[config.mk]
export PLATFORM = ihp-sg13g2
export DESIGN_NAME = mac16
export DESIGN_NICKNAME = d
export VERILOG_FILES = /design/src/rtl/mac_pkg.sv /design/src/rtl/mac16_mult.sv /design/src/rtl/mac16.sv
export SDC_FILE = /design/constraint.sdc
export NUM_CORES = 1
export LEC_CHECK = 0
export ABC_AREA = 1
export BUFFER_PORTS_ARGS = -buffer_cell sg13g2_buf_2
export CAP_MARGIN = 20
export CELL_PAD_IN_SITES_DETAIL_PLACEMENT = 1
export CELL_PAD_IN_SITES_GLOBAL_PLACEMENT = 2
export CORE_MARGIN = 20
export CORE_UTILIZATION = 39
export CTS_BUF_LIST = sg13g2_buf_8
export CTS_CLUSTER_DIAMETER = 200
export DETAILED_ROUTE_END_ITERATION = 8
export GPL_ROUTABILITY_DRIVEN = 0
export PLACE_DENSITY_LB_ADDON = 0.1
export REMOVE_ABC_BUFFERS = 1
export SKIP_CTS_REPAIR_TIMING = 1
export SLEW_MARGIN = 5
export SYNTH_ARGS = -nofsm -noshare
export SYNTH_HDL_FRONTEND = slang
export SYNTH_SLANG_ARGS = --single-unit
[constraint.sdc]
create_clock -name clk -period 3.5 [get_ports clk]
set_input_delay 0.175 -clock clk [delete_from_list [all_inputs] [get_ports clk]]
set_output_delay 0.175 -clock clk [all_outputs]
set_load 0.05 [all_outputs]
[src/rtl/mac_pkg.sv]
// Shared widths and types for the mac16 multiply-accumulate slice.
// Imported by the multiplier and the accumulator top.
package mac_pkg;

    // Default operand width of each unsigned multiplier input.
    localparam int DEF_IN_W  = 16;

    // Default accumulator width; holds a full product at minimum.
    localparam int DEF_ACC_W = 32;

    typedef logic [DEF_IN_W-1:0]  operand_t;
    typedef logic [DEF_ACC_W-1:0] acc_t;

endpackage

[src/rtl/mac16_mult.sv]
// Combinational unsigned IN_W x IN_W array multiplier.
// Partial-product rows summed by a balanced binary adder tree.
module mac16_mult
    import mac_pkg::*;
#(
    parameter int IN_W = DEF_IN_W
) (
    input  logic [IN_W-1:0]   a,
    input  logic [IN_W-1:0]   b,
    output logic [2*IN_W-1:0] product
);

    localparam int PW    = 2 * IN_W;
    localparam int NODES = 2 * IN_W - 1;

    // Heap-ordered tree: leaves hold the shifted rows, node 0 the sum.
    logic [PW-1:0] node [NODES];
    logic [PW-1:0] a_ext;

    assign a_ext = {{IN_W{1'b0}}, a};

    // Build the partial-product rows, then fold them pairwise to the root.
    always_comb begin
        for (int i = 0; i < NODES; i++) begin
            node[i] = '0;
        end
        for (int i = 0; i < IN_W; i++) begin
            node[IN_W-1+i] = {PW{b[i]}} & (a_ext << i);
        end
        for (int k = IN_W - 2; k >= 0; k--) begin
            node[k] = node[2*k+1] + node[2*k+2];
        end
    end

    assign product = node[0];

endmodule

[src/rtl/mac16.sv]
// Unsigned multiply-accumulate with a registered running sum.
// Adds A*B every cycle; only a synchronous reset clears the sum.
module mac16
    import mac_pkg::*;
#(
    parameter int IN_W  = DEF_IN_W,
    parameter int ACC_W = DEF_ACC_W
) (
    input  logic             clk,
    input  logic             reset,
    input  logic [IN_W-1:0]  A,
    input  logic [IN_W-1:0]  B,
    output logic [ACC_W-1:0] accumulator
);

    logic [2*IN_W-1:0] product;
    logic [ACC_W-1:0]  product_ext;
    logic [ACC_W-1:0]  acc_q;

    mac16_mult #(
        .IN_W (IN_W)
    ) u_mult (
        .a       (A),
        .b       (B),
        .product (product)
    );

    // The product is unsigned, so widening is a plain zero-extend.
    assign product_ext = ACC_W'(product);

    // Clear wins over accumulation; the sum wraps at ACC_W bits.
    always_ff @(posedge clk) begin
        if (!reset) begin
            acc_q <= '0;
        end else begin
            acc_q <= acc_q + product_ext;
        end
    end

    assign accumulator = acc_q;

endmodule

==> results.py, run 1 <==
metrics = {
    "sta": {
        "hold_slack_ns": 0.218,
        "finalCritPeriodShare_pct": 110,
        "fin_crit_ns": 3.84,
        "setup_violations": 9,
        "fin_worst_skew_ns": 0.00943,
        "tightestPinTransition_ns": 0.436,
        "drv_slew": 0,
        "fmax_mhz": 260,
        "tns_ns": -1.89,
        "fanout_violations": 0,
        "worst_slack_ns": -0.345,
        "rsz0062_at_grt": "true",
        "hold_viol": 0,
        "relSlewSlack_pct": 82.6,
    },
    "route": {
        "vias": 14000,
        "drcViolationCount": 0,
        "dr.pass1.iters": 4,
        "drt_iter0_drc": 473,
        "detail-route-antenna-nets": 0,
        "drt_wl_total_um": 58600,
        "wl_per_cell_um": 21.1,
        "vias_per_cell": 5.03,
    },
    "logic_synthesis": {
        "netlist_instances": 2053,
        "synth_top_cell_by_area": "nand2_1",
        "synth_cell_types": 36,
        "ys_seq_elements": 32,
        "synth_area_um2": 21300,
        "synthTopCellsByArea": "nand2_1 15%, xor2_1 15%, xnor2_1 15%",
        "ys_seq_area_share_pct": 7.38,
        "synth.avg_cell_area_um2": 10.4,
        "synth_warnings": 1,
        "synth_top_cell_area_share_pct": 15.0,
    },
    "finish": {
        "multiInputGateArea_um2": 17200,
        "fillers": 4648,
        "final-seq-area_um2": 1570,
        "fin_nets": 2813,
        "areaGrowthSynthToFinish_pct": 24.7,
        "final_util_pct": 49.3,
        "final_common_cell": "buf_1",
        "largest_reg_flops": 32,
        "drive_gt1_share_pct": 9.79,
        "antenna_cells": 0,
        "final_cell_mix": "632 x buf_1, 431 x nand2_1, 247 x inv_1, 215 x xor2_1, 213 x xnor2_1",
    },
    "cts": {
        "clockBufferDepth": 2,
        "cts_root_buffer": "buf_8",
        "cts.sinks": 32,
        "cts_tree": "built",
        "cts.clk_slew.worst_paths_ns": 0.04,
        "cts_inserted_buffers": 9,
        "cts_max_level": 3,
        "clock_latency_ns": 0.20,
    },
    "worst_setup_path": {
        "worstSetupEndpointType": "flip-flop",
        "crit_arrival_ns": 3.92,
        "cp_max_fo": 2,
        "path_common_cell": "nand2_2",
        "cpMaxStageDelayCell": "dfrbpq_2",
        "crit_type": "reg -> reg",
        "crit_path_max_incr_delay_ns": 0.22,
        "worstSetupStartpointType": "flip-flop",
        "required_ns": 3.58,
    },
    "global_routing": {
        "overflow": 0,
        "grt_max_degree": 9,
        "track_usage_pct": 10.3,
        "grt_pass1_vias": 14400,
        "antenna_found_initial": 0,
        "grt_first_pass_wirelength_um": 91100,
    },
    "floorplanning": {
        "num_io_pins": 66,
        "placementRows": 61,
        "die_x_um": 273,
        "nWellTaps": 0,
        "start_util_pct": 39.5,
        "chipHeight_um": 273,
        "die_area_um2": 74800,
        "core-area_um2": 53800,
    },
    "placement": {
        "dp_hpwl_um": 52000,
        "io_buffers": 65,
    },
    "status": {
        "status": "finished with violations",
        "violations": "setup timing",
    },
    "run": {
        "maxCapViolCount": 0,
    },
    "worst_hold_path": {
        "hp-class": "in -> reg",
    },
}
[per-stage QoR]
stage	instance area, um^2	worst slack [ns]	cells
final	26500	-0.345	2777
after global placement	25900	-0.371	2728
after floorplan	20300	0.193	2011
after global routing	26500	-0.735	2777
after CTS	26100	-0.454	2738
after detailed placement	25900	-0.534	2729
[Yosys cell counts (all sizes together)]
| library cell | count |
|---|---|
| xor2 | 215 |
| dfrbpq | 32 |
| nor2b | 62 |
| nand2b | 104 |
| nand3 | 76 |
| a22oi | 11 |
| or2 | 8 |
| nor3 | 29 |
| xnor2 | 213 |
| nand3b | 2 |
| a21o | 51 |
| nand2 | 511 |
| nand4 | 1 |
| inv | 261 |
| tiehi | 1 |
| buf | 73 |
| and3 | 3 |
| nor2 | 129 |
| a221oi | 1 |
| a21oi | 144 |
| o21ai | 70 |
| and2 | 56 |
[routing by layer]
metal	GRT usage (%)	wire length [um]
Metal3	16.0	24300
Metal5	0	0
Metal2	26.2	33200
Metal4	0.116	1080
[cell families (layout without fill, tap and decap cells)]
family | after synthesis | after routing | share of synthesized area (%)
compound gates | 277 | 277 | 13.0
flops | 32 | 32 | 7.38
simple gates | 981 | 981 | 38.2
other cells | 1 | 32 | 0.0341
buf+inv | 334 | 1027 | 12.2
xor+xnor | 428 | 428 | 29.2
[layout make-up]
cell class	instances	share of cell area (%)
inverter	261	5.52
multi-input combinational	1686	64.8
tie	32	0.876
timing repair buffer	757	22.1
clock buffer	9	0.801
sequential	32	5.94
[worst max-delay path: cells and delay by family (launching register included)]
kind / cells / cell delay [ns]
and+or+nand+nor: 21 / 1.32
DFF: 1 / 0.22
xor gates and xnor gates: 11 / 1.89
AOI/OAI and AO/OA: 1 / 0.14
buffers and inverters: 2 / 0.16
[final timing paths]
check / start / end / slack, ns / cells after the start
worst max register to register: accumulator[15] / accumulator[29] / -0.34 / 35
worst min register to register: accumulator[0] / accumulator[0] / 0.31 / 2
worst min-delay path: reset / accumulator[9] / 0.22 / 3
worst max-delay path: accumulator[15] / accumulator[29] / -0.34 / 35
Power of run 1 is left out: the tool's default activity adds up to more than one toggle a clock period on the data nets, which glitch-free logic cannot reach.
==> run 2: changes to the inputs <==
--- a/config.mk
+++ b/config.mk
@@ -16,7 +16,7 @@
 export CTS_CLUSTER_DIAMETER = 200
 export DETAILED_ROUTE_END_ITERATION = 8
 export GPL_ROUTABILITY_DRIVEN = 0
-export PLACE_DENSITY_LB_ADDON = 0.1
+export PLACE_DENSITY_LB_ADDON = 0.12
 export REMOVE_ABC_BUFFERS = 1
 export SKIP_CTS_REPAIR_TIMING = 1
 export SLEW_MARGIN = 5
==> run 2 against run 1 <==
The flow still finishes with violations (setup timing). Design area fell by 0.14%. Die area is the same. Largest cell class unchanged. Global-route usage up 0.066 points. Worst hold slack better by 0.0035 ns. Utilization fell by 0.067 points. Critical path depth rose by 11. Maximum frequency fell by 3.8%. Critical endpoint is now accumulator[9]. Sequential cell count did not move. Non-clock buffer count down 23.
==> results.py, run 2 (same netlist as run 1, synthesis figures left out) <==
metrics = {
    "finish": {
        "final_util_pct": 49.2,
        "antenna_cells": 0,
        "final_cell_mix": "611 x buf_1, 436 x nand2_1, 247 x inv_1, 215 x xor2_1, 213 x xnor2_1",
        "largest_reg_flops": 32,
        "areaGrowthSynthToFinish_pct": 24.6,
        "drive_gt1_share_pct": 9.55,
        "final_common_cell": "buf_1",
        "fin_nets": 2790,
    },
    "sta": {
        "fanout_violations": 0,
        "relSlewSlack_pct": 82.5,
        "worst_slack_ns": -0.496,
        "finalCritPeriodShare_pct": 114,
        "fmax_mhz": 250,
        "fin_crit_ns": 4.00,
        "drv_slew": 0,
        "rsz0062_at_grt": "true",
        "fin_worst_skew_ns": 0.00659,
        "setup_violations": 8,
        "tightestPinTransition_ns": 0.438,
        "hold_viol": 0,
    },
    "worst_setup_path": {
        "worstSetupEndpointType": "flip-flop",
        "cp_num_buf_inv": 27,
        "crit_type": "in -> reg",
        "worstSetupStartpointType": "input port",
        "path_common_cell": "buf_1",
        "required_ns": 3.57,
        "cp_max_fo": 8,
        "critical_path.top_delay_family": "buffers and inverters",
        "cpMaxStageDelayCell": "nand3_1",
        "crit_arrival_ns": 4.07,
        "crit_path_max_incr_delay_ns": 0.18,
    },
    "placement": {
        "dp_hpwl_um": 51800,
        "io_buffers": 65,
        "pre_cts_ws_ns": -0.498,
    },
    "cts": {
        "cts_max_level": 3,
        "cts.clk_slew.worst_paths_ns": 0.04,
        "cts_inserted_buffers": 9,
        "cts_tree": "built",
        "cts.sinks": 32,
        "clockBufferDepth": 2,
        "cts_root_buffer": "buf_8",
        "clock_latency_ns": 0.20,
    },
    "floorplanning": {
        "die_x_um": 273,
        "chipHeight_um": 273,
        "nWellTaps": 0,
        "start_util_pct": 39.5,
        "core-area_um2": 53800,
        "num_io_pins": 66,
        "die_area_um2": 74800,
        "placementRows": 61,
    },
    "global_routing": {
        "grt_pass1_vias": 14200,
        "overflow": 0,
        "grt_first_pass_wirelength_um": 91400,
        "track_usage_pct": 10.4,
        "grt_max_degree": 9,
        "antenna_found_initial": 0,
    },
    "route": {
        "wl_metal3_um": 24700,
        "drt_iter0_drc": 556,
        "wl_metal4_um": 1090,
        "detail-route-antenna-nets": 0,
        "wl_metal2_um": 33300,
        "drt_wl_total_um": 59100,
        "vias_per_cell": 5.02,
        "dr.pass1.iters": 5,
        "vias": 13800,
        "wl_per_cell_um": 21.5,
        "drcViolationCount": 0,
    },
    "status": {
        "status": "finished with violations",
        "violations": "setup timing",
    },
    "worst_hold_path": {
        "hp-class": "in -> reg",
    },
    "run": {
        "maxCapViolCount": 0,
    },
}
==> run 2: final cells by class <==
class | instances | area (um^2)
fillers | 4642 | 27300
multi-input cells | 1686 | 17100
tie cells | 32 | 232
flip-flops and latches | 32 | 1580
repair buffers | 734 | 5840
inverters | 261 | 1460
clock buffers | 9 | 212
==> run 2: path summary, 6_finish.rpt <==
kind              slack (ns)         endpoint  cells after the start           start
setup reg to reg       -0.49   accumulator[9]                     44  accumulator[6]
hold / removal          0.22  accumulator[10]                      3           reset
setup / recovery       -0.50   accumulator[9]                     46            A[0]
hold reg to reg         0.35   accumulator[0]                      2  accumulator[0]
==> run 2: worst min-delay path: cells and delay by family <==
kind,cells,cell delay [ns]
buf+inv,1,0.12
compound gates,1,0.06
simple gates,1,0.03
==> run 2: per-layer routing <==
| metal | vias up | track usage, % | part of all wire (%) |
|---|---|---|---|
| Metal5 | - | 0 | 0 |
| Metal1 | 7667 | - | - |
| Metal4 | 0 | 0.104 | 1.8 |
| Metal2 | 5997 | 26.4 | 56 |
| Metal3 | 164 | 16.1 | 42 |
==> run 2: metrics by stage <==
step,hold WS [ns],setup TNS [ns],area [um^2],cells
4_1_cts,0.194,-1.55,26000,2709
3_3_place_gp,0.348,-1.84,25800,2700
2_1_floorplan,0.257,0,20300,2011
6_report,0.222,-1.46,26500,2754
3_5_place_dp,0.343,-3.38,25800,2700
5_1_grt,0.209,-5.83,26500,2754
Power of run 2 is left out for the same reason.
==> run 3: changes to the inputs <==
==> constraint.sdc (replaced) <==
create_clock -name clk -period 4.5 [get_ports clk]
set_input_delay 0.225 -clock clk [delete_from_list [all_inputs] [get_ports clk]]
set_output_delay 0.225 -clock clk [all_outputs]
set_load 0.05 [all_outputs]
==> run 3 against run 2 <==
The flow now finishes without violations. Via count fell by 16%. Design area fell by 18%. Clock skew rose by 0.0040 ns. Clock-buffer cell count did not move. Critical path type unchanged. Worst setup slack improved by 0.94 ns. Critical path depth fell by 9. Largest cell class unchanged. Routed wire length fell by 14%. Utilization fell by 8.9 points. Highest routed layer is now Metal5. Non-clock buffer count fell by 596. Sequential cell count did not move. Worst hold slack improved by 0.073 ns. Global-route usage fell by 1.4 points.
==> results.py, run 3 (same netlist as run 1, synthesis figures left out) <==
metrics = {
    "cts": {
        "clock_latency_ns": 0.19,
        "cts.sinks": 32,
        "cts_max_level": 3,
        "cts_root_buffer": "buf_8",
        "cts_tree": "built",
        "cts_inserted_buffers": 9,
        "cts.clk_slew.worst_paths_ns": 0.03,
        "clockBufferDepth": 2,
    },
    "finish": {
        "antenna_cells": 0,
        "largest_reg_flops": 32,
        "fin_nets": 2194,
        "drive_gt1_share_pct": 8.62,
        "final_common_cell": "nand2_1",
        "final_cell_mix": "440 x nand2_1, 250 x inv_1, 215 x xor2_1, 213 x xnor2_1, 136 x a21oi_1",
        "areaGrowthSynthToFinish_pct": 2.00,
        "fillers": 4404,
    },
    "floorplanning": {
        "die_x_um": 273,
        "nWellTaps": 0,
        "chipHeight_um": 273,
        "placementRows": 61,
        "die_area_um2": 74800,
        "start_util_pct": 39.5,
        "core-area_um2": 53800,
        "num_io_pins": 66,
    },
    "status": {
        "status": "completed",
    },
    "sta": {
        "fmax_mhz": 247,
        "setup_violations": 0,
        "drv_slew": 0,
        "fin_worst_skew_ns": 0.0106,
        "fanout_violations": 0,
        "tightestPinTransition_ns": 0.385,
        "rsz0062_at_grt": "false",
        "hold_viol": 0,
        "fin_crit_ns": 4.05,
        "finalCritPeriodShare_pct": 90.0,
        "relSlewSlack_pct": 84.7,
        "tns_ns": 0,
    },
    "route": {
        "vias_per_cell": 5.37,
        "wl_per_cell_um": 23.5,
        "drt_wl_total_um": 50600,
        "drcViolationCount": 0,
        "drt_iter0_drc": 385,
        "vias": 11600,
        "detail-route-antenna-nets": 0,
        "dr.pass1.iters": 5,
    },
    "worst_setup_path": {
        "crit_arrival_ns": 4.12,
        "crit_type": "in -> reg",
        "crit_path_start": "A[0]",
        "path_common_cell": "nand2_2",
        "cpMaxStageDelayCell": "xnor2_1",
        "crit_path_max_incr_delay_ns": 0.23,
        "worstSetupStartpointType": "input port",
        "timing.rr.end": "accumulator[29]",
        "required_ns": 4.57,
        "r2r-start": "accumulator[9]",
        "r2r_cells": 44,
        "r2r_setup_slack_ns": 0.65,
        "cp_max_fo": 8,
        "worstSetupEndpointType": "flip-flop",
        "critical_path.endpoint": "accumulator[29]",
    },
    "run": {
        "maxCapViolCount": 0,
    },
    "global_routing": {
        "grt_pass1_vias": 12300,
        "grt_max_degree": 9,
        "grt_first_pass_wirelength_um": 78700,
        "overflow": 0,
        "antenna_found_initial": 0,
        "track_usage_pct": 9.03,
    },
    "worst_hold_path": {
        "hp-class": "in -> reg",
    },
    "placement": {
        "io_buffers": 65,
        "dp_hpwl_um": 44800,
    },
}
-- run 3: worst min path at each step --
stage | cells past startpoint | slack, ns | from | end
after floorplan | 2 | 0.31 | reset | accumulator[29]
after global placement | 2 | 0.32 | accumulator[0] | accumulator[0]
after detailed placement | 2 | 0.33 | accumulator[0] | accumulator[0]
after CTS | 3 | 0.27 | reset | accumulator[13]
after global routing | 3 | 0.28 | reset | accumulator[13]
final | 3 | 0.29 | reset | accumulator[13]
-- run 3: layout make-up --
type / count / area, um^2 / area share (%)
Timing Repair Buffer: 138 / 1120 / 5.17
Multi-Input combinational cell: 1686 / 17100 / 78.8
Tie cell: 32 / 232 / 1.07
Clock buffer: 9 / 212 / 0.979
Inverter: 261 / 1460 / 6.71
Sequential cell: 32 / 1570 / 7.23
-- run 3: metal layers --
| metal | GRT usage [%] | wire (um) | vias up |
|---|---|---|---|
| Metal1 | - | - | 6475 |
| Metal2 | 21.7 | 27500 | 5031 |
| Metal3 | 14.9 | 22400 | 84 |
| Metal4 | 0.191 | 707 | 2 |
| Metal5 | 0 | 2 | - |
-- run 3: worst max-delay path, delay by kind of cell --
kind	cells	cell delay, ns
simple gates	21	1.55
xor+xnor	9	1.39
buf+inv	4	0.50
compound gates	3	0.44
-- run 3: stage by stage --
stage               worst slack (ns)  instances  utilization (%)  hold slack, ns  cell area (um^2)
floorplan                       1.19       2011                -           0.307             20300
global placement               0.356       2146             39.9           0.319             21400
detailed placement             0.269       2146             39.9           0.333             21400
CTS                            0.491       2155             40.3           0.270             21700
global route                  0.0461       2158             40.3           0.280             21700
finish                         0.448       2158             40.3           0.295             21700
Power of run 3 is left out for the same reason.
